## src/rtl/uart_tx_fifo_rd.sv

```systemverilog
`default_nettype none
// ============================================================================
// Module   : uart_tx_fifo_rd
// Purpose  : UART transmitter popping words from a FWFT async-FIFO read port,
//            one line bit per CLK, optional parity, back-to-back frames.
//            Optional macro UART_TX_STOP2_EN selects two stop bits.
// Revision : 1.0 - initial release
// ============================================================================
module uart_tx_fifo_rd #(
    parameter int DATA_WIDTH = 8
) (
    input  logic                  CLK,
    input  logic                  RST,
    input  logic                  F_EMPTY,
    input  logic [DATA_WIDTH-1:0] RD_DATA,
    output logic                  RD_INC,
    input  logic                  PAR_EN,
    input  logic                  PAR_TYP,
    output logic                  TX_OUT,
    output logic                  BUSY
);

    localparam int            CW     = (DATA_WIDTH > 1) ? $clog2(DATA_WIDTH) : 1;
    localparam logic [CW-1:0] C_LAST = CW'(DATA_WIDTH - 1);

    typedef enum logic [2:0] {
        S_IDLE   = 3'd0,
        S_START  = 3'd1,
        S_DATA   = 3'd2,
        S_PARITY = 3'd3,
        S_STOP   = 3'd4
    } state_t;

    state_t                r_state, w_state_nxt;
    logic [CW-1:0]         r_cnt, w_cnt_nxt;
    logic [DATA_WIDTH-1:0] r_shift, w_shift_nxt;
    logic                  r_par_en, w_par_en_nxt;
    logic                  r_par, w_par_nxt;
    logic                  r_tx, w_tx_nxt;
    logic                  r_busy, w_busy_nxt;
    logic                  r_rd_inc, w_rd_inc_nxt;
    logic                  w_capture;
    logic                  w_last_stop;
`ifdef UART_TX_STOP2_EN
    logic                  r_stop2, w_stop2_nxt;
`endif

    always_ff @(posedge CLK or posedge RST) begin
        if (RST) begin
            r_state  <= S_IDLE;
            r_cnt    <= '0;
            r_shift  <= '0;
            r_par_en <= 1'b0;
            r_par    <= 1'b0;
            r_tx     <= 1'b1;
            r_busy   <= 1'b0;
            r_rd_inc <= 1'b0;
`ifdef UART_TX_STOP2_EN
            r_stop2  <= 1'b0;
`endif
        end else begin
            r_state  <= w_state_nxt;
            r_cnt    <= w_cnt_nxt;
            r_shift  <= w_shift_nxt;
            r_par_en <= w_par_en_nxt;
            r_par    <= w_par_nxt;
            r_tx     <= w_tx_nxt;
            r_busy   <= w_busy_nxt;
            r_rd_inc <= w_rd_inc_nxt;
`ifdef UART_TX_STOP2_EN
            r_stop2  <= w_stop2_nxt;
`endif
        end
    end

    // Registered outputs lead the state: the value set on entering a state
    // is the bit on the line for the whole of that state.
    always_comb begin
        w_state_nxt  = r_state;
        w_cnt_nxt    = r_cnt;
        w_shift_nxt  = r_shift;
        w_par_en_nxt = r_par_en;
        w_par_nxt    = r_par;
        w_tx_nxt     = r_tx;
        w_busy_nxt   = r_busy;
        w_rd_inc_nxt = 1'b0;
        w_capture    = 1'b0;
        w_last_stop  = 1'b0;
`ifdef UART_TX_STOP2_EN
        w_stop2_nxt  = r_stop2;
`endif

        case (r_state)
            S_IDLE: begin
                w_tx_nxt   = 1'b1;
                w_busy_nxt = 1'b0;
                w_capture  = ~F_EMPTY;
            end
            S_START: begin
                w_tx_nxt    = r_shift[0];
                w_shift_nxt = r_shift >> 1;
                w_cnt_nxt   = '0;
                w_state_nxt = S_DATA;
            end
            S_DATA: begin
                if (r_cnt == C_LAST) begin
                    if (r_par_en) begin
                        w_tx_nxt    = r_par;
                        w_state_nxt = S_PARITY;
                    end else begin
                        w_tx_nxt    = 1'b1;
                        w_state_nxt = S_STOP;
                    end
                end else begin
                    w_tx_nxt    = r_shift[0];
                    w_shift_nxt = r_shift >> 1;
                    w_cnt_nxt   = r_cnt + 1'b1;
                end
            end
            S_PARITY: begin
                w_tx_nxt    = 1'b1;
                w_state_nxt = S_STOP;
            end
            S_STOP: begin
`ifdef UART_TX_STOP2_EN
                w_stop2_nxt = ~r_stop2;
                w_last_stop = r_stop2;
`else
                w_last_stop = 1'b1;
`endif
                if (w_last_stop) begin
                    if (!F_EMPTY) begin
                        w_capture = 1'b1;
                    end else begin
                        w_tx_nxt    = 1'b1;
                        w_busy_nxt  = 1'b0;
                        w_state_nxt = S_IDLE;
                    end
                end
            end
            default: begin
                w_tx_nxt    = 1'b1;
                w_busy_nxt  = 1'b0;
                w_state_nxt = S_IDLE;
            end
        endcase

        // Shared by IDLE and the end of STOP so back-to-back frames have no gap.
        if (w_capture) begin
            w_shift_nxt  = RD_DATA;
            w_par_en_nxt = PAR_EN;
            w_par_nxt    = (^RD_DATA) ^ PAR_TYP;
            w_rd_inc_nxt = 1'b1;
            w_tx_nxt     = 1'b0;
            w_busy_nxt   = 1'b1;
            w_state_nxt  = S_START;
        end
    end

    assign RD_INC = r_rd_inc;
    assign TX_OUT = r_tx;
    assign BUSY   = r_busy;

endmodule
`default_nettype wire

```

## config.mk

```make
export PLATFORM = asap7
export DESIGN_NAME = uart_tx_fifo_rd
export DESIGN_NICKNAME = d
export VERILOG_FILES = /design/src/rtl/uart_tx_fifo_rd.sv
export SDC_FILE = /design/constraint.sdc
export NUM_CORES = 1
export LEC_CHECK = 0
export BUFFER_PORTS_ARGS = -buffer_cell BUFx2_ASAP7_75t_R
export CAP_MARGIN = 20
export CORE_MARGIN = 1.2
export CORE_UTILIZATION = 35
export CORNER = BC
export DETAILED_ROUTE_END_ITERATION = 7
export PLACE_DENSITY_LB_ADDON = 0.3
export SYNTH_ARGS = -nofsm -noshare
export SYNTH_HDL_FRONTEND = slang
export SYNTH_SLANG_ARGS = --single-unit
```

## constraint.sdc

```tcl
# times in ps, capacitances in fF
create_clock -name CLK -period 252 [get_ports CLK]
set_input_delay 50.4 -clock CLK [delete_from_list [all_inputs] [get_ports CLK]]
set_output_delay 50.4 -clock CLK [all_outputs]
set_load 5 [all_outputs]
```

## asap7_excerpts/config.mk

```make
# Excerpt of asap7/config.mk
# A value set with ?= is a default, which the design's own settings replace.
export DONT_USE_CELLS          = *x1p*_ASAP7* *xp*_ASAP7*
export DONT_USE_CELLS          += SDF* ICG*
export MIN_ROUTING_LAYER       ?= M2
export MIN_CLK_ROUTING_LAYER   ?= M4
export MAX_ROUTING_LAYER       ?= M7
```

## asap7_excerpts/tech.lef

```lef
# Excerpt of asap7/lef/asap7_tech_1x_201209.lef
LAYER M2
  TYPE ROUTING ;
  DIRECTION HORIZONTAL ;
  WIDTH 0.018 ;
  PITCH 0.045 0.036 ;
END M2
LAYER M3
  TYPE ROUTING ;
  DIRECTION VERTICAL ;
  PITCH 0.036 ;
  WIDTH 0.018 ;
END M3
LAYER M4
  TYPE ROUTING ;
  DIRECTION HORIZONTAL ;
  PITCH 0.048 ;
  WIDTH 0.024 ;
END M4
LAYER M5
  TYPE ROUTING ;
  DIRECTION VERTICAL ;
  PITCH 0.048 ;
  WIDTH 0.024 ;
END M5
LAYER M6
  TYPE ROUTING ;
  DIRECTION HORIZONTAL ;
  PITCH 0.064 ;
  WIDTH 0.032 ;
END M6
LAYER M7
  TYPE ROUTING ;
  DIRECTION VERTICAL ;
  PITCH 0.064 ;
  WIDTH 0.032 ;
  TYPE ROUTING ;
  DIRECTION VERTICAL ;
END M7
# Excerpt of asap7/lef/asap7sc7p5t_28_R_1x_220121a.lef
SITE asap7sc7p5t
  CLASS CORE ;
  SIZE 0.054 BY 0.270 ;
END asap7sc7p5t
```

## asap7_excerpts/setRC.tcl

```tcl
# Excerpt of asap7/setRC.tcl
# kohm/um and fF/um, for estimates until the routed wires are extracted.
set_layer_rc -layer M2 -resistance 4.62311E-02 -capacitance 1.84542E-01
set_layer_rc -layer M3 -resistance 3.63251E-02 -capacitance 1.53955E-01
set_layer_rc -layer M4 -resistance 2.03083E-02 -capacitance 1.89434E-01
set_layer_rc -layer M5 -resistance 1.93005E-02 -capacitance 1.71593E-01
set_layer_rc -layer M6 -resistance 1.18619E-02 -capacitance 1.76146E-01
set_layer_rc -layer M7 -resistance 1.25311E-02 -capacitance 1.47030E-01
set_wire_rc -signal -resistance 3.23151E-02 -capacitance 1.73323E-01
set_wire_rc -clock -resistance 5.13971E-02 -capacitance 1.44549E-01
```

## asap7_excerpts/cells.lib

```liberty
/* An excerpt, not the whole library; the values are those that the flow read. Cells: for some kinds
   of gate, the type with the most instances after synthesis of the first run. It also covers part
   of the worst setup path after synthesis of the first run. Some of that path's arcs have their
   delay table, in full. Of an arc's conditions, only those that set its delay on the path are kept.
   Units and nominal conditions, the same in each file, are given once. Everything else is left out.
   */
/* asap7/lib/NLDM/asap7sc7p5t_AO_RVT_FF_nldm_211120.lib.gz */
library (asap7sc7p5t_AO_RVT_FF_nldm_211120) {
  delay_model : table_lookup;
  capacitive_load_unit (1,ff);
  leakage_power_unit : "1pW";
  time_unit : "1ps";
  voltage_unit : "1V";
  input_threshold_pct_fall : 50;
  input_threshold_pct_rise : 50;
  nom_temperature : 0;
  nom_voltage : 0.77;
  output_threshold_pct_fall : 50;
  output_threshold_pct_rise : 50;
  slew_lower_threshold_pct_fall : 10;
  slew_lower_threshold_pct_rise : 10;
  slew_upper_threshold_pct_fall : 90;
  slew_upper_threshold_pct_rise : 90;
  operating_conditions (PVT_0P77V_0C) {
    process : 1;
    temperature : 0;
    voltage : 0.77;
  }
  lu_table_template (delay_template_7x7_x1) {
    variable_1 : input_net_transition;
    variable_2 : total_output_net_capacitance;
  }
  cell (AO21x1_ASAP7_75t_R) {
    area : 0.08748;
    leakage_power () {
      value : 82.0151;
    }
    pin (Y) {
      direction : output;
      function : "(A1 * A2) + (B)";
      max_capacitance : 46.08;
    }
    pin (A1) {
      direction : input;
      capacitance : 0.620008;
    }
    pin (A2) {
      direction : input;
      capacitance : 0.634173;
    }
    pin (B) {
      direction : input;
      capacitance : 0.634463;
    }
  }
  cell (AO21x2_ASAP7_75t_R) {
    area : 0.10206;
    pin (Y) {
      direction : output;
      function : "(A1 * A2) + (B)";
      max_capacitance : 92.16;
      timing () {
        related_pin : "B";
        timing_sense : positive_unate;
        timing_type : combinational;
        when : "(!A1 * A2)";
        cell_fall (delay_template_7x7_x1) {
          index_1 ("5, 10, 20, 40, 80, 160, 320");
          index_2 ("1.44, 2.88, 5.76, 11.52, 23.04, 46.08, 92.16");
          values ( \
            "18.1785, 20.662, 24.7912, 32.0245, 45.6313, 72.3767, 125.708", \
            "19.3055, 21.7976, 25.9234, 33.1678, 46.769, 73.5159, 126.852", \
            "21.5549, 24.0298, 28.1465, 35.3374, 48.9402, 75.6825, 129.015", \
            "25.3365, 27.9075, 32.0717, 39.3803, 53.0092, 79.7705, 133.095", \
            "30.9682, 33.6506, 37.9979, 45.4387, 59.1884, 86.004, 139.345", \
            "39.6962, 42.5885, 47.068, 54.7201, 68.611, 95.5175, 148.943", \
            "52.7352, 55.9266, 61.0743, 69.0658, 83.0827, 109.917, 163.409" \
          );
        }
      }
    }
    pin (A1) {
      direction : input;
      capacitance : 0.619635;
    }
    pin (A2) {
      direction : input;
      capacitance : 0.635558;
    }
    pin (B) {
      direction : input;
      capacitance : 0.635811;
    }
  }
}
/* asap7/lib/NLDM/asap7sc7p5t_INVBUF_RVT_FF_nldm_220122.lib.gz */
library (asap7sc7p5t_INVBUF_RVT_FF_nldm_211120) {
  lu_table_template (delay_template_7x7_x1) {
    variable_1 : input_net_transition;
    variable_2 : total_output_net_capacitance;
  }
  cell (BUFx6f_ASAP7_75t_R) {
    area : 0.1458;
    pin (Y) {
      direction : output;
      function : "A";
      max_capacitance : 184.32;
      timing () {
        related_pin : "A";
        timing_sense : positive_unate;
        timing_type : combinational;
        cell_fall (delay_template_7x7_x1) {
          index_1 ("5, 10, 20, 40, 80, 160, 320");
          index_2 ("2.88, 5.76, 11.52, 23.04, 46.08, 92.16, 184.32");
          values ( \
            "11.6621, 13.293, 16.0337, 20.8956, 30.1405, 48.369, 84.7359", \
            "13.3651, 14.9841, 17.745, 22.5971, 31.841, 50.0699, 86.4332", \
            "16.4406, 18.0847, 20.795, 25.6444, 34.9128, 53.1437, 89.5148", \
            "20.8547, 22.59, 25.426, 30.38, 39.6808, 57.9089, 94.2168", \
            "27.0463, 28.9333, 31.9833, 37.1106, 46.4456, 64.7215, 101.006", \
            "35.7222, 37.8226, 41.1084, 46.4533, 55.8543, 74.0139, 110.301", \
            "48.2373, 50.5824, 54.2681, 60.1279, 69.7688, 87.9994, 124.265" \
          );
        }
      }
    }
    pin (A) {
      direction : input;
      capacitance : 1.33316;
    }
  }
}
/* asap7/lib/NLDM/asap7sc7p5t_OA_RVT_FF_nldm_211120.lib.gz */
library (asap7sc7p5t_OA_RVT_FF_nldm_211120) {
  cell (OAI21x1_ASAP7_75t_R) {
    area : 0.11664;
    leakage_power () {
      value : 91.5746;
    }
    pin (Y) {
      direction : output;
      function : "(!A1 * !A2) + (!B)";
      max_capacitance : 46.08;
    }
    pin (A1) {
      direction : input;
      capacitance : 1.23921;
    }
    pin (A2) {
      direction : input;
      capacitance : 1.07892;
    }
    pin (B) {
      direction : input;
      capacitance : 1.37889;
    }
  }
}
/* asap7/lib/NLDM/asap7sc7p5t_SIMPLE_RVT_FF_nldm_211120.lib.gz */
library (asap7sc7p5t_SIMPLE_RVT_FF_nldm_250407) {
  lu_table_template (delay_template_7x7) {
    variable_1 : input_net_transition;
    variable_2 : total_output_net_capacitance;
  }
  cell (OR2x6_ASAP7_75t_R) {
    area : 0.17496;
    pin (Y) {
      direction : output;
      function : "(A) + (B)";
      max_capacitance : 184.32;
      timing () {
        related_pin : "A";
        timing_sense : positive_unate;
        timing_type : combinational;
        cell_fall (delay_template_7x7) {
          index_1 ("5, 10, 20, 40, 80, 160, 320");
          index_2 ("2.88, 5.76, 11.52, 23.04, 46.08, 92.16, 184.32");
          values ( \
            "18.0813, 20.1035, 23.3869, 28.8777, 38.6025, 57.0782, 93.525", \
            "19.5916, 21.6089, 24.8936, 30.3874, 40.1188, 58.6009, 95.0451", \
            "22.7195, 24.7226, 27.9968, 33.5004, 43.2392, 61.7214, 98.175", \
            "27.9957, 30.0541, 33.3968, 38.9474, 48.7436, 67.1975, 103.629", \
            "35.3165, 37.4573, 40.9159, 46.595, 56.5078, 75.0823, 111.515", \
            "45.4388, 47.7761, 51.4796, 57.3823, 67.3658, 85.9819, 122.47", \
            "59.4795, 62.0502, 66.1954, 72.5815, 82.9154, 101.601, 137.825" \
          );
        }
      }
    }
    pin (A) {
      direction : input;
      capacitance : 1.11296;
    }
    pin (B) {
      direction : input;
      capacitance : 1.10821;
    }
  }
}
/* asap7/lib/NLDM/asap7sc7p5t_SEQ_RVT_FF_nldm_220123.lib */
library (asap7sc7p5t_SEQ_RVT_FF_nldm_220123) {
  cell (DFFASRHQNx1_ASAP7_75t_R) {
    area : 0.37908;
    leakage_power () {
      value : 190.671;
    }
    pin (QN) {
      direction : output;
      function : "IQN";
      max_capacitance : 46.08;
    }
    pin (CLK) {
      direction : input;
      capacitance : 0.503152;
    }
    pin (D) {
      direction : input;
      capacitance : 0.623429;
    }
    pin (RESETN) {
      direction : input;
      capacitance : 0.802909;
    }
    pin (SETN) {
      direction : input;
      capacitance : 1.16446;
    }
    ff (IQN,IQNN) {
      clear : "!SETN";
      clocked_on : "CLK";
      next_state : "!D";
      preset : "!RESETN";
    }
  }
}
```

# Use of the excerpt's cells after synthesis of the first run
# synth_cells_by_type
cell,n,total_area_um2
DFFASRHQNx1,19,7.203
AO21x1,11,0.962
OAI21x1,9,1.050
OR2x6,1,0.175
BUFx6f,1,0.146
AO21x2,1,0.102
types not in the excerpt (18),59,6.036
all cells,101,15.674

# Slew, load and delay along the worst setup path after synthesis of the first run
# OpenSTA, ideal clock, no wires.
# synth_path_start
path_kind,register -> register
launch_clk_at_ps,0.0
# synth_arcs
cell,arc,edges,in_slew_ps,fanout,load_fF,cell_delay_ps
DFFASRHQNx1,CLK to QN,rise to fall,0.0,4,3.73,48.1
OR2x6,A to Y,fall to fall,30.9,4,3.44,26.0
OA211x2,A2 to Y,fall to fall,9.1,1,1.33,23.1
BUFx6f,A to Y,fall to fall,11.0,9,5.63,15.2
OAI21x1,A1 to Y,fall to rise,8.2,10,6.52,23.5
AOI211x1,A2 to Y,rise to fall,42.9,1,0.64,20.4
AO21x2,B to Y,fall to fall,23.1,1,0.62,20.7
# synth_capture
t_arrival_ps,176.9
required_ps,246.8
slack_ps,69.8

==> results by group, run 1 <==
GRT
  – Grt ovf: 0
  – GR Layer Usage M2: between 8 and 9%
  – Via count of the first global-routing pass: about 1000
  – Maximum number of pins on one net before global-route repair: 20
  – Global-route track usage on M4: about 1.2%
  – Grt M3 use: around 8%
  – Total routing usage reported by global routing: 4.18%
  – Busiest layer in global routing: M2
  – Global-route wire length before repair: roughly 430 um

Power and ir drop
  – Max VDD drop: approximately 6100 uV
  – Total design power: roughly 740 uW
  – Leakage power: 0.00912 uW
  – Power density over the cells: 38600 nW/um2

Place
  – GPL Wtd Cong: roughly 0.47
  – Count of input and output buffers: 15
  – Final HPWL DP: 200 um

Drt
  – Detailed-route wire length: 260 um
  – Wire length on M3: 127 um
  – Vias after detailed routing: 1025
  – Ratio of routed vias to standard cells: approximately 5.6
  – DR WL/cell: ~1.4 um
  – DRC violation count after routing: 0
  – M2 wire length: just over 100 um
  – Router iterations before antenna repair: 2
  – Detail Route Antenna Nets: 0
  – DR WL M4: between 15 and 20 um
  – Number of violations reported at the end of detailed-routing iteration 0: 25

Status
  – Outcome: finished, final reports clean

Clock network
  – CTS tree: built
  – Number of buffers created by CTS: 3
  – Level count of the clock H-tree: 1
  – Post-CTS repair timing setup buffer count: 0
  – Max clock buf depth: 2
  – Clock transition at the registers of the reported paths: 26 ps
  – Quantity of gates resized following cts: 0
  – Number of buffers added to fix hold violations after cts: 0
  – CTS Root Cell: BUFx2_ASAP7_75t_R
  – Clock tree sinks: 19
  – Insertion delay of the later-clocked pin in the worst-skew pair: ~34 ps

Floorplanning
  – Placement row count: 24
  – Number of primary I/O pins: 16
  – Die Ht: ~9 um
  – Placeable core region: between 40 and 50 um2
  – Width of the die: approximately 9.1 um
  – Starting Density: approximately 36%
  – Floorplan die area: between 80 and 90 um2

Worst setup path
  – Reg2reg start: r_state[0]
  – Cell Chain, Critical Path: NAND2x1 -> NOR2x1 -> BUFx6f -> NOR2x1 -> AO21x1
  – Data arrival, critical path: ~220 ps
  – Critical path start-end classification: register to register
  – CP max FO: 12
  – Worst-case register-to-register setup slack: ~55 ps
  – Crit Reg-Reg Endpoint: r_par
  – Slowest stage cell, crit path: DFFASRHQNx1_ASAP7_75t_R
  – Crit path max-delay family: simple AND/OR/NAND/NOR gates
  – CP Data Required Time: around 270 ps
  – Slowest Stage Delay on Critical Path: around 60 ps
  – Worst path bufs/invs: 1
  – Most frequent CP cell: NOR2x1_ASAP7_75t_R
  – Worst R2R Path Depth: 5
  – Startpoint kind of the worst setup timing path: register
  – CP endpoint kind: register

Yosys
  – Compound-cell area share of the yosys netlist: 27.0%
  – Synthesis warning total: 1
  – Largest area contributor in the netlist: DFFASRHQNx1_ASAP7_75t_R
  – Synthesized-area fraction occupied by and/or/nand/nor cells: 14.0%
  – Mean instance size in the synthesized netlist: 0.155 um2
  – Count of state elements after synthesis: 19
  – Share of Yosys cell area claimed by the top area cell type: a little under half
  – Combinational family with the most area after synthesis: compound AO/OA/AOI/OAI gates
  – Number of instances in the synthesized netlist: roughly 100
  – Adder-Cell Fraction of Synth Area: 0%
  – Number of distinct library cells after synthesis: 24
  – Xor and xnor fraction of the mapped netlist area: around 8.2%
  – Largest cells by area after synthesis: DFFASRHQNx1_ASAP7_75t_R, OAI21x1_ASAP7_75t_R, AO21x1_ASAP7_75t_R
  – Seq/Total Area, Yosys: roughly 46%
  – Post-synth design cell area: ~16 um2

Timing
  – Maximum clock frequency: between 5 and 6 GHz
  – Accumulated negative setup slack: 0 ps
  – Transition at the pin with the smallest max-transition slack: approximately 84 ps
  – Final cycle utilization of the critical path: 78.3%
  – Final setup violation count: 0
  – Final-report max-slew violation count: 0
  – Fin crit period: 197 ps
  – RSZ-0062 raised after global routing: no
  – Final number of hold-violating endpoints: 0
  – Final setup skew: between 3 and 4 ps
  – Worst rel slew slack: between 70 and 80%

Layout
  – Net count reported at finish: 150
  – Fraction of final layout cells with drive strength greater than 1: 35.3%
  – Share of the core filled with cells: about 45%
  – Area growth, synth to finish: 23.0%
  – Count of antenna diodes in the layout: 0

Worst hold path
  – Hold crit path type: input pin to register
  – WHS Path Cells: 2
  – Launch instance of the worst min-delay path: RD_DATA[7]
  – Worst min-delay path endpoint: r_shift[7]

Run
  – Maximum Capacitance Violations: 0
## state kept, by name (all words and copies together) (netlist names)
signal,count
TX_OUT,1
r_cnt,3
r_state,3
RD_INC,1
r_par,1
BUSY,1
r_par_en,1
r_shift,8
## kinds of logic after synthesis
group | after synthesis
compound gates | 38
simple gates | 23
flops | 19
buf+inv | 12
xor+xnor | 8
other cells | 1
## cell usage after synthesis (all sizes together)
cell       count
AND2           3
AND3           3
AND4           1
AO21          12
AO22           1
AOI21          1
AOI211         3
BUF            4
DFFASRHQN     19
INV            8
NAND2          8
NOR2           4
OA21           4
OA211          8
OAI21          9
OR2            3
OR3            1
TIEHI          1
XNOR2          6
XOR2           2
## where the power goes
| group | switching, uW | internal (uW) | total, uW |
|---|---|---|---|
| logic | 193 | 209 | 403 |
| registers | 57.2 | 204 | 261 |
| clock network | 37.1 | 43.0 | 80.0 |
## worst reg2reg max path, stage delays in order (launching register included)
cell and delay, ps:
DFFASRHQNx1_ASAP7_75t_R 59, NAND2x1_ASAP7_75t_R 26, NOR2x1_ASAP7_75t_R 41, BUFx6f_ASAP7_75t_R 34
NOR2x1_ASAP7_75t_R 13, AO21x1_ASAP7_75t_R 12
## how the worst max path moves through the flow
stage	startpoint	endpoint	slack (ps)	cells after the start
2_1_floorplan	r_cnt[0]	r_shift[6]	70	6
3_3_place_gp	r_cnt[0]	r_shift[6]	64	5
3_5_place_dp	r_state[1]	r_shift[6]	62	5
4_1_cts	r_state[1]	r_shift[6]	56	5
5_1_grt	r_state[1]	r_shift[6]	46	5
6_report	r_state[0]	r_par	55	5
## stage by stage
step | setup WS [ps] | std cells | area (um2) | hold slack (ps)
finish | 54.6 | 184 | 19.3 | 28.6
global route | 46.3 | 184 | 19.3 | 26.9
CTS | 56.4 | 184 | 19.3 | 28.2
detailed placement | 61.8 | 180 | 18.8 | 45.8
global placement | 64.4 | 180 | 18.8 | 45.3
floorplan | 69.8 | 119 | 16.5 | 41.9
## layer usage
| metal | up-vias | share of wire, % |
|---|---|---|
| M1 | 396 | - |
| M2 | 575 | 39 |
| M3 | 43 | 49 |
| M4 | 11 | 6.2 |
| M5 | 0 | 5.8 |
| M6 | 0 | 0 |
| M7 | - | 0 |
## layout by cell type, fill, tap and decap left out, drive strengths merged
cell type	instances
BUF	21
AND3	3
AO21	12
OR3	1
AOI21	1
AND2	3
NOR2	4
OAI21	9
XOR2	2
XNOR2	6
INV	8
TIEHI	19
DFFASRHQN	19
OR2	3
AO22	1
AOI211	3
OA211	8
OA21	4
AND4	1
NAND2	8
## layout make-up
| class | instances | area [um2] |
|---|---|---|
| tie | 19 | 0.831 |
| sequential | 19 | 7.20 |
| tap | 48 | 1.40 |
| inverter | 8 | 0.350 |
| timing repair buffer | 17 | 1.33 |
| fill | 213 | 23.8 |
| multi-input combinational | 69 | 7.71 |
| clock buffer | 4 | 0.452 |
No activity file was read; power rests on OpenSTA's default activity.
==> run 2: changes to the inputs <==
==> constraint.sdc (replaced) <==
# times in ps, capacitances in fF
create_clock -name CLK -period 170 [get_ports CLK]
set_input_delay 34 -clock CLK [delete_from_list [all_inputs] [get_ports CLK]]
set_output_delay 34 -clock CLK [all_outputs]
set_load 5 [all_outputs]
==> run 2 against run 1 <==
Effect of this change: maximum frequency rose by 21%; sequential share of layout area fell by 2.4 points; sequential power rose by 42%; flip-flop and latch count did not move; power rose by 58%; worst hold slack got worse by 22 ps; non-clock buffer count rose by 14; core utilization rose by 3.0 points; via count rose by 6.3%; largest cell class unchanged.
==> results by group, run 2 (synthesis results as in run 1) <==
Drt
  – Detail Route Antenna Nets: 0 (unchanged)
  – DR WL/cell: 1.44 um (+1.9%)
  – Number of violations reported at the end of detailed-routing iteration 0: 46 (+84%)
  – Vias after detailed routing: 1090 (+6.3%)
  – Ratio of routed vias to standard cells: 5.45 (-2.2%)
  – Detailed-route wire length: 288 um (+11%)
  – Router iterations before antenna repair: 2 (unchanged)
  – DRC violation count after routing: 0 (unchanged)

GRT
  – Grt ovf: 0 (unchanged)
  – Global-route wire length before repair: 486 um (+14%)
  – Maximum number of pins on one net before global-route repair: 13 (-35%)
  – Via count of the first global-routing pass: 1109 (+14%)
  – Total routing usage reported by global routing: 4.74% (+0.56 points)

Worst hold path
  – Hold crit path type: input pin to asynchronous set/reset pin

Timing
  – Maximum clock frequency: 6.11 GHz (+21%)
  – Final setup violation count: 0 (unchanged)
  – Final cycle utilization of the critical path: 96.3% (+18 points)
  – Final number of hold-violating endpoints: 0 (unchanged)
  – Fin crit period: 164 ps (-33.7 ps)
  – Accumulated negative setup slack: 0 ps (unchanged)
  – Final setup skew: 3.85 ps (+0.671 ps)
  – Worst rel slew slack: 77.7% (+3.9 points)
  – RSZ-0062 raised after global routing: no
  – Final-report max-slew violation count: 0 (unchanged)
  – Final Hold Slack: 6.26 ps (-22.4 ps)
  – Transition at the pin with the smallest max-transition slack: 71.3 ps (-12.6 ps)

Layout
  – Register Area: 7.20 um2 (unchanged)
  – Largest registers ranked by flip-flop count: r_shift (8), r_cnt (3), r_state (3)
  – Most used cells in the layout excluding fill and tap cells: DFFASRHQNx1_ASAP7_75t_R, TIEHIx1_ASAP7_75t_R, BUFx2_ASAP7_75t_R, BUFx3_ASAP7_75t_R, AO21x1_ASAP7_75t_R
  – Count of antenna diodes in the layout: 0 (unchanged)
  – Net count reported at finish: 166 (+11%)
  – Finished Layout Cells: 200 (+8.7%)
  – Register with the most flip-flops: r_shift
  – Area growth, synth to finish: 31.3%
  – Fraction of final layout cells with drive strength greater than 1: 42.1% (+6.8 points)
  – Number of fillers in the final layout: 233 (+9.4%)
  – Number of flip-flops under the largest register name: 8 (unchanged)
  – Share of the core filled with cells: 47.8% (+3.0 points)
  – Multi-input logic area: 8.00 um2 (+3.8%)

Worst setup path
  – CP max FO: 5 (-7)
  – Critical path start-end classification: register to register
  – Slowest Stage Delay on Critical Path: 48 ps (-11 ps)
  – Data arrival, critical path: 184 ps (-35 ps)
  – CP endpoint kind: register
  – Startpoint kind of the worst setup timing path: register
  – Worst-case register-to-register setup slack: 6 ps (-48 ps)
  – Slowest stage cell, crit path: DFFASRHQNx1_ASAP7_75t_R
  – Cell Chain, Critical Path: OR2x6 -> OA211x2 -> OA211x2 -> AO21x1 -> OAI21x1
  – Most frequent CP cell: OA211x2_ASAP7_75t_R
  – CP Data Required Time: 191 ps (-83 ps)

Place
  – GPL Wtd Cong: 0.491 (+3.9%)
  – Cell Count Post-Placement: 193 (+7.2%)
  – Final HPWL DP: 228 um (+14%)
  – Count of input and output buffers: 15 (unchanged)

Clock network
  – Insertion delay of the later-clocked pin in the worst-skew pair: 35 ps (about the same)
  – Clock tree sinks: 19 (unchanged)
  – CTS Root Cell: BUFx2_ASAP7_75t_R
  – CTS tree: built
  – Max clock buf depth: 2 (unchanged)
  – Level count of the clock H-tree: 1 (unchanged)
  – Number of buffers added to fix hold violations after cts: 0 (unchanged)
  – Number of buffers created by CTS: 3 (unchanged)
  – Clock transition at the registers of the reported paths: 25 ps (about the same)

Floorplanning
  – Number of primary I/O pins: 16 (unchanged)
  – Starting Density: 36.4% (unchanged)
  – Floorplan die area: 82.6 um2 (unchanged)
  – Die Ht: 9.09 um (unchanged)
  – Placeable core region: 43.0 um2 (unchanged)
  – Placement row count: 24 (unchanged)
  – Width of the die: 9.09 um (unchanged)

Power and ir drop
  – Power density over the cells: 57200 nW/um2 (+48%)
  – Leakage power: 0.0101 uW (+11%)
  – Max VDD drop: 7960 uV (+31%)
  – Total design power: 1180 uW (+58%)

Status
  – Outcome: finished, final reports clean

Run
  – Maximum Capacitance Violations: 0 (unchanged)
## run 2: cell types whose count changed in the layout (fill, tap and decap cells not counted)
cell,change
NOR2x1_ASAP7_75t_R,-1
OA211x2_ASAP7_75t_R,+1
BUFx3_ASAP7_75t_R,+15
OAI21x1_ASAP7_75t_R,+1
NOR2x2_ASAP7_75t_R,+1
BUFx2_ASAP7_75t_R,+1
BUFx6f_ASAP7_75t_R,-1
BUFx12_ASAP7_75t_R,-1
## run 2: stage by stage
step           cell area, um2  setup WS (ps)
6_report                 20.6           6.32
2_1_floorplan            16.5          -5.78
4_1_cts                  20.4          0.283
3_3_place_gp             19.9           1.49
5_1_grt                  20.6           1.01
3_5_place_dp             19.9          -1.85
## run 2: worst max-delay path, delay by kind of cell (launching register included)
family / cells / cell delay, ps
DFF: 1 / 48
and+or+nand+nor: 1 / 23
AOI/OAI and AO/OA: 4 / 78
## run 2: timing repair
action                                  CTS  global route
cloned                                    1             1
pin swaps                                 1             0
resized for setup                         0             1
endpoints found under the setup margin    2            10
setup buffers                             1             0
endpoints found under the hold margin     0             0
## run 2: routing by layer
metal / vias up / GRT usage, % / wire, um
M1: 433 / - / -
M2: 602 / 9.71 / 111
M3: 46 / 9.93 / 146
M4: 9 / 1.39 / 19
M5: 0 / 1.93 / 11
M6: 0 / 0 / 0
M7: - / 0 / 0
## run 2: where the power goes
group,switching (uW),internal (uW)
combinational,339,385
clock,51.5,31.5
sequential,68.1,302
## run 2: worst paths after layout
check,startpoint,cells past startpoint,end
max in group asynchronous,RST,3,r_shift[5]
min reg2reg,r_shift[0],1,TX_OUT
max,r_cnt[1],5,r_shift[0]
max reg2reg,r_cnt[1],5,r_shift[0]
min,RST,2,r_cnt[2]
min in group CLK,RD_DATA[4],3,r_shift[4]
## run 2: final cells by class
class	instances	share of cell area [%]
tie	19	4.04
multi-input combinational	71	38.9
clock buffer	4	1.42
timing repair buffer	31	12.1
inverter	8	1.70
tap	48	6.80
sequential	19	35.0
==> run 3: changes to the inputs <==
--- a/config.mk
+++ b/config.mk
@@ -11,6 +11,7 @@
 export CORE_UTILIZATION = 35
 export CORNER = BC
 export DETAILED_ROUTE_END_ITERATION = 7
+export GPL_TIMING_DRIVEN = 0
 export PLACE_DENSITY_LB_ADDON = 0.3
 export SYNTH_ARGS = -nofsm -noshare
 export SYNTH_HDL_FRONTEND = slang
==> run 3 against run 2 <==
Effect of this change: critical endpoint is now r_shift[3]; worst setup slack got worse by 10 ps; die area did not move; sequential power down 2%; the run now ends with setup timing unresolved.
==> results by group, run 3 (synthesis results as in run 1) <==
Worst setup path
  – CP endpoint kind: register
  – CP max FO: 6 (+1)
  – Crit Reg-Reg Endpoint: r_shift[3]
  – CP Data Required Time: 191 ps (about the same)
  – Worst R2R Path Depth: 5 (unchanged)
  – Slowest stage cell, crit path: DFFASRHQNx1_ASAP7_75t_R
  – Startpoint kind of the worst setup timing path: register
  – Slowest Stage Delay on Critical Path: 61 ps (+13 ps)
  – Data arrival, critical path: 195 ps (+11 ps)
  – Critical path start-end classification: register to register
  – Endpoint of the worst setup timing path: r_shift[3]
  – Reg2reg start: r_cnt[2]
  – Launch point of the worst path: r_cnt[2]
  – Cell Chain, Critical Path: OA211x2 -> OAI21x1 -> BUFx6f -> AO21x1 -> OAI21x1
  – Worst-case register-to-register setup slack: -4 ps (-10 ps)
  – Most frequent CP cell: OAI21x1_ASAP7_75t_R

Clock network
  – CTS tree: built
  – Max clock buf depth: 2 (unchanged)
  – Level count of the clock H-tree: 1 (unchanged)
  – Number of buffers added to fix hold violations after cts: 0 (unchanged)
  – Clock tree sinks: 19 (unchanged)
  – Insertion delay of the later-clocked pin in the worst-skew pair: 33 ps (about the same)
  – Clock transition at the registers of the reported paths: 24 ps (-2 ps)
  – CTS Root Cell: BUFx2_ASAP7_75t_R
  – Number of buffers created by CTS: 3 (unchanged)

Floorplanning
  – Die Ht: 9.09 um (unchanged)
  – Placement row count: 24 (unchanged)
  – Placeable core region: 43.0 um2 (unchanged)
  – Starting Density: 36.4% (unchanged)
  – Number of primary I/O pins: 16 (unchanged)
  – Floorplan die area: 82.6 um2 (unchanged)
  – Width of the die: 9.09 um (unchanged)

Layout
  – Largest registers ranked by flip-flop count: r_shift (8), r_cnt (3), r_state (3)
  – Area growth, synth to finish: 28.1%
  – Most used cells in the layout excluding fill and tap cells: BUFx2_ASAP7_75t_R, DFFASRHQNx1_ASAP7_75t_R, TIEHIx1_ASAP7_75t_R, AO21x1_ASAP7_75t_R
  – Count of antenna diodes in the layout: 0 (unchanged)
  – Fraction of final layout cells with drive strength greater than 1: 40.1% (-2.0 points)
  – Most common cell after layout, fill and taps aside: BUFx2_ASAP7_75t_R
  – Register with the most flip-flops: r_shift
  – Finished Layout Cells: 195 (-2.5%)
  – Number of flip-flops under the largest register name: 8 (unchanged)
  – Number of fillers in the final layout: 238 (+2.1%)
  – Net count reported at finish: 161 (-3.0%)

Status
  – Outcome: finished with violations
  – Violated checks: setup timing

Timing
  – Final setup skew: 2.17 ps (-1.68 ps)
  – Final number of hold-violating endpoints: 0 (unchanged)
  – Accumulated negative setup slack: -18.6 ps (-18.6 ps)
  – Worst rel slew slack: 61.2% (-16 points)
  – Transition at the pin with the smallest max-transition slack: 124 ps (+52.7 ps)
  – Maximum clock frequency: 5.76 GHz (-5.7%)
  – Final cycle utilization of the critical path: 102% (+5.9 points)
  – Final-report max-slew violation count: 0 (unchanged)
  – Final setup violation count: 6 (+6)
  – Final Hold Slack: 12.9 ps (+6.69 ps)
  – Fin crit period: 174 ps (+9.98 ps)
  – Final Worst Setup Slack: -3.67 ps (-9.98 ps)
  – RSZ-0062 raised after global routing: yes

GRT
  – Total routing usage reported by global routing: 4.80% (+0.052 points)
  – Via count of the first global-routing pass: 1086 (-2.1%)
  – Global-route wire length before repair: 488 um (+0.41%)
  – Maximum number of pins on one net before global-route repair: 20 (+7)
  – Grt ovf: 0 (unchanged)

Worst hold path
  – Hold crit path type: input pin to register

Power and ir drop
  – Power density over the cells: 57900 nW/um2 (+1.2%)
  – Max VDD drop: 7980 uV (+0.14%)
  – Leakage power: 0.00980 uW (-3.2%)

Drt
  – DRC violation count after routing: 0 (unchanged)
  – Number of violations reported at the end of detailed-routing iteration 0: 13 (-72%)
  – Router iterations before antenna repair: 2 (unchanged)
  – Vias after detailed routing: 1111 (+1.9%)
  – DR WL/cell: 1.48 um (+2.9%)
  – Detailed-route wire length: 289 um (+0.35%)
  – Ratio of routed vias to standard cells: 5.70 (+4.5%)
  – Detail Route Antenna Nets: 0 (unchanged)

Place
  – Setup slack at placement: -21.3 ps (-19.5 ps)
  – Cell Count Post-Placement: 182 (-5.7%)
  – Final HPWL DP: 204 um (-10%)
  – GPL Wtd Cong: 0.470 (-4.2%)
  – Count of input and output buffers: 15 (unchanged)

Run
  – Maximum Capacitance Violations: 0 (unchanged)
==> run 3: metal layers <==
| metal | up-vias | wire length (um) | GRT usage (%) |
|---|---|---|---|
| M1 | 421 | - | - |
| M2 | 612 | 104 | 9.96 |
| M3 | 70 | 144 | 9.93 |
| M4 | 8 | 29 | 1.39 |
| M5 | 0 | 10 | 1.93 |
| M6 | 0 | 0 | 0 |
| M7 | - | 0 | 0 |
==> run 3: power breakdown <==
part,total (uW),internal [uW],switching [uW]
Combinational,716,384,332
Clock,83.5,31.5,52.0
Sequential,363,302,61.5
==> run 3: per-stage QoR <==
step / power, uW / util, % / cell area (um2)
after CTS: 1150 / 46.0 / 19.8
after global placement: 998 / 44.0 / 19.0
after detailed placement: 1000 / 44.0 / 19.0
after floorplan: 929 / - / 16.5
after global routing: 1210 / 46.6 / 20.1
final: 1160 / 46.6 / 20.1
==> run 3: worst min path at each step <==
stage               start          to  slack (ps)  depth (start not counted)
4_1_cts        RD_DATA[4]  r_shift[4]          12                          3
3_3_place_gp   r_shift[0]      TX_OUT          44                          1
5_1_grt        RD_DATA[4]  r_shift[4]          12                          3
6_report       RD_DATA[4]  r_shift[4]          13                          3
2_1_floorplan  RD_DATA[0]  r_shift[0]          36                          2
3_5_place_dp   r_shift[0]      TX_OUT          45                          1
==> run 3: what timing repair did <==
action,CTS,global route
resized for setup,0,1
gates cloned,1,0
setup endpoints to repair,10,11
pin swaps,2,1
setup buffers,6,3
==> run 3: layout make-up <==
cell class | count | area [um2] | share of cell area (%)
Buffer | 3 | 0.233 | 1.16
Clock buffer | 4 | 0.292 | 1.45
Inverter | 8 | 0.350 | 1.74
Multi-Input combinational cell | 70 | 7.83 | 39.0
Sequential cell | 19 | 7.20 | 35.9
Tap cell | 48 | 1.40 | 6.97
Tie cell | 19 | 0.831 | 4.14
Timing Repair Buffer | 24 | 1.94 | 9.66
==> run 3: worst max-delay path: cells and delay by family, from the launching register on <==
kind / cells / cell delay (ps)
compound gates: 4 / 78
buf+inv: 1 / 20
flops: 1 / 61
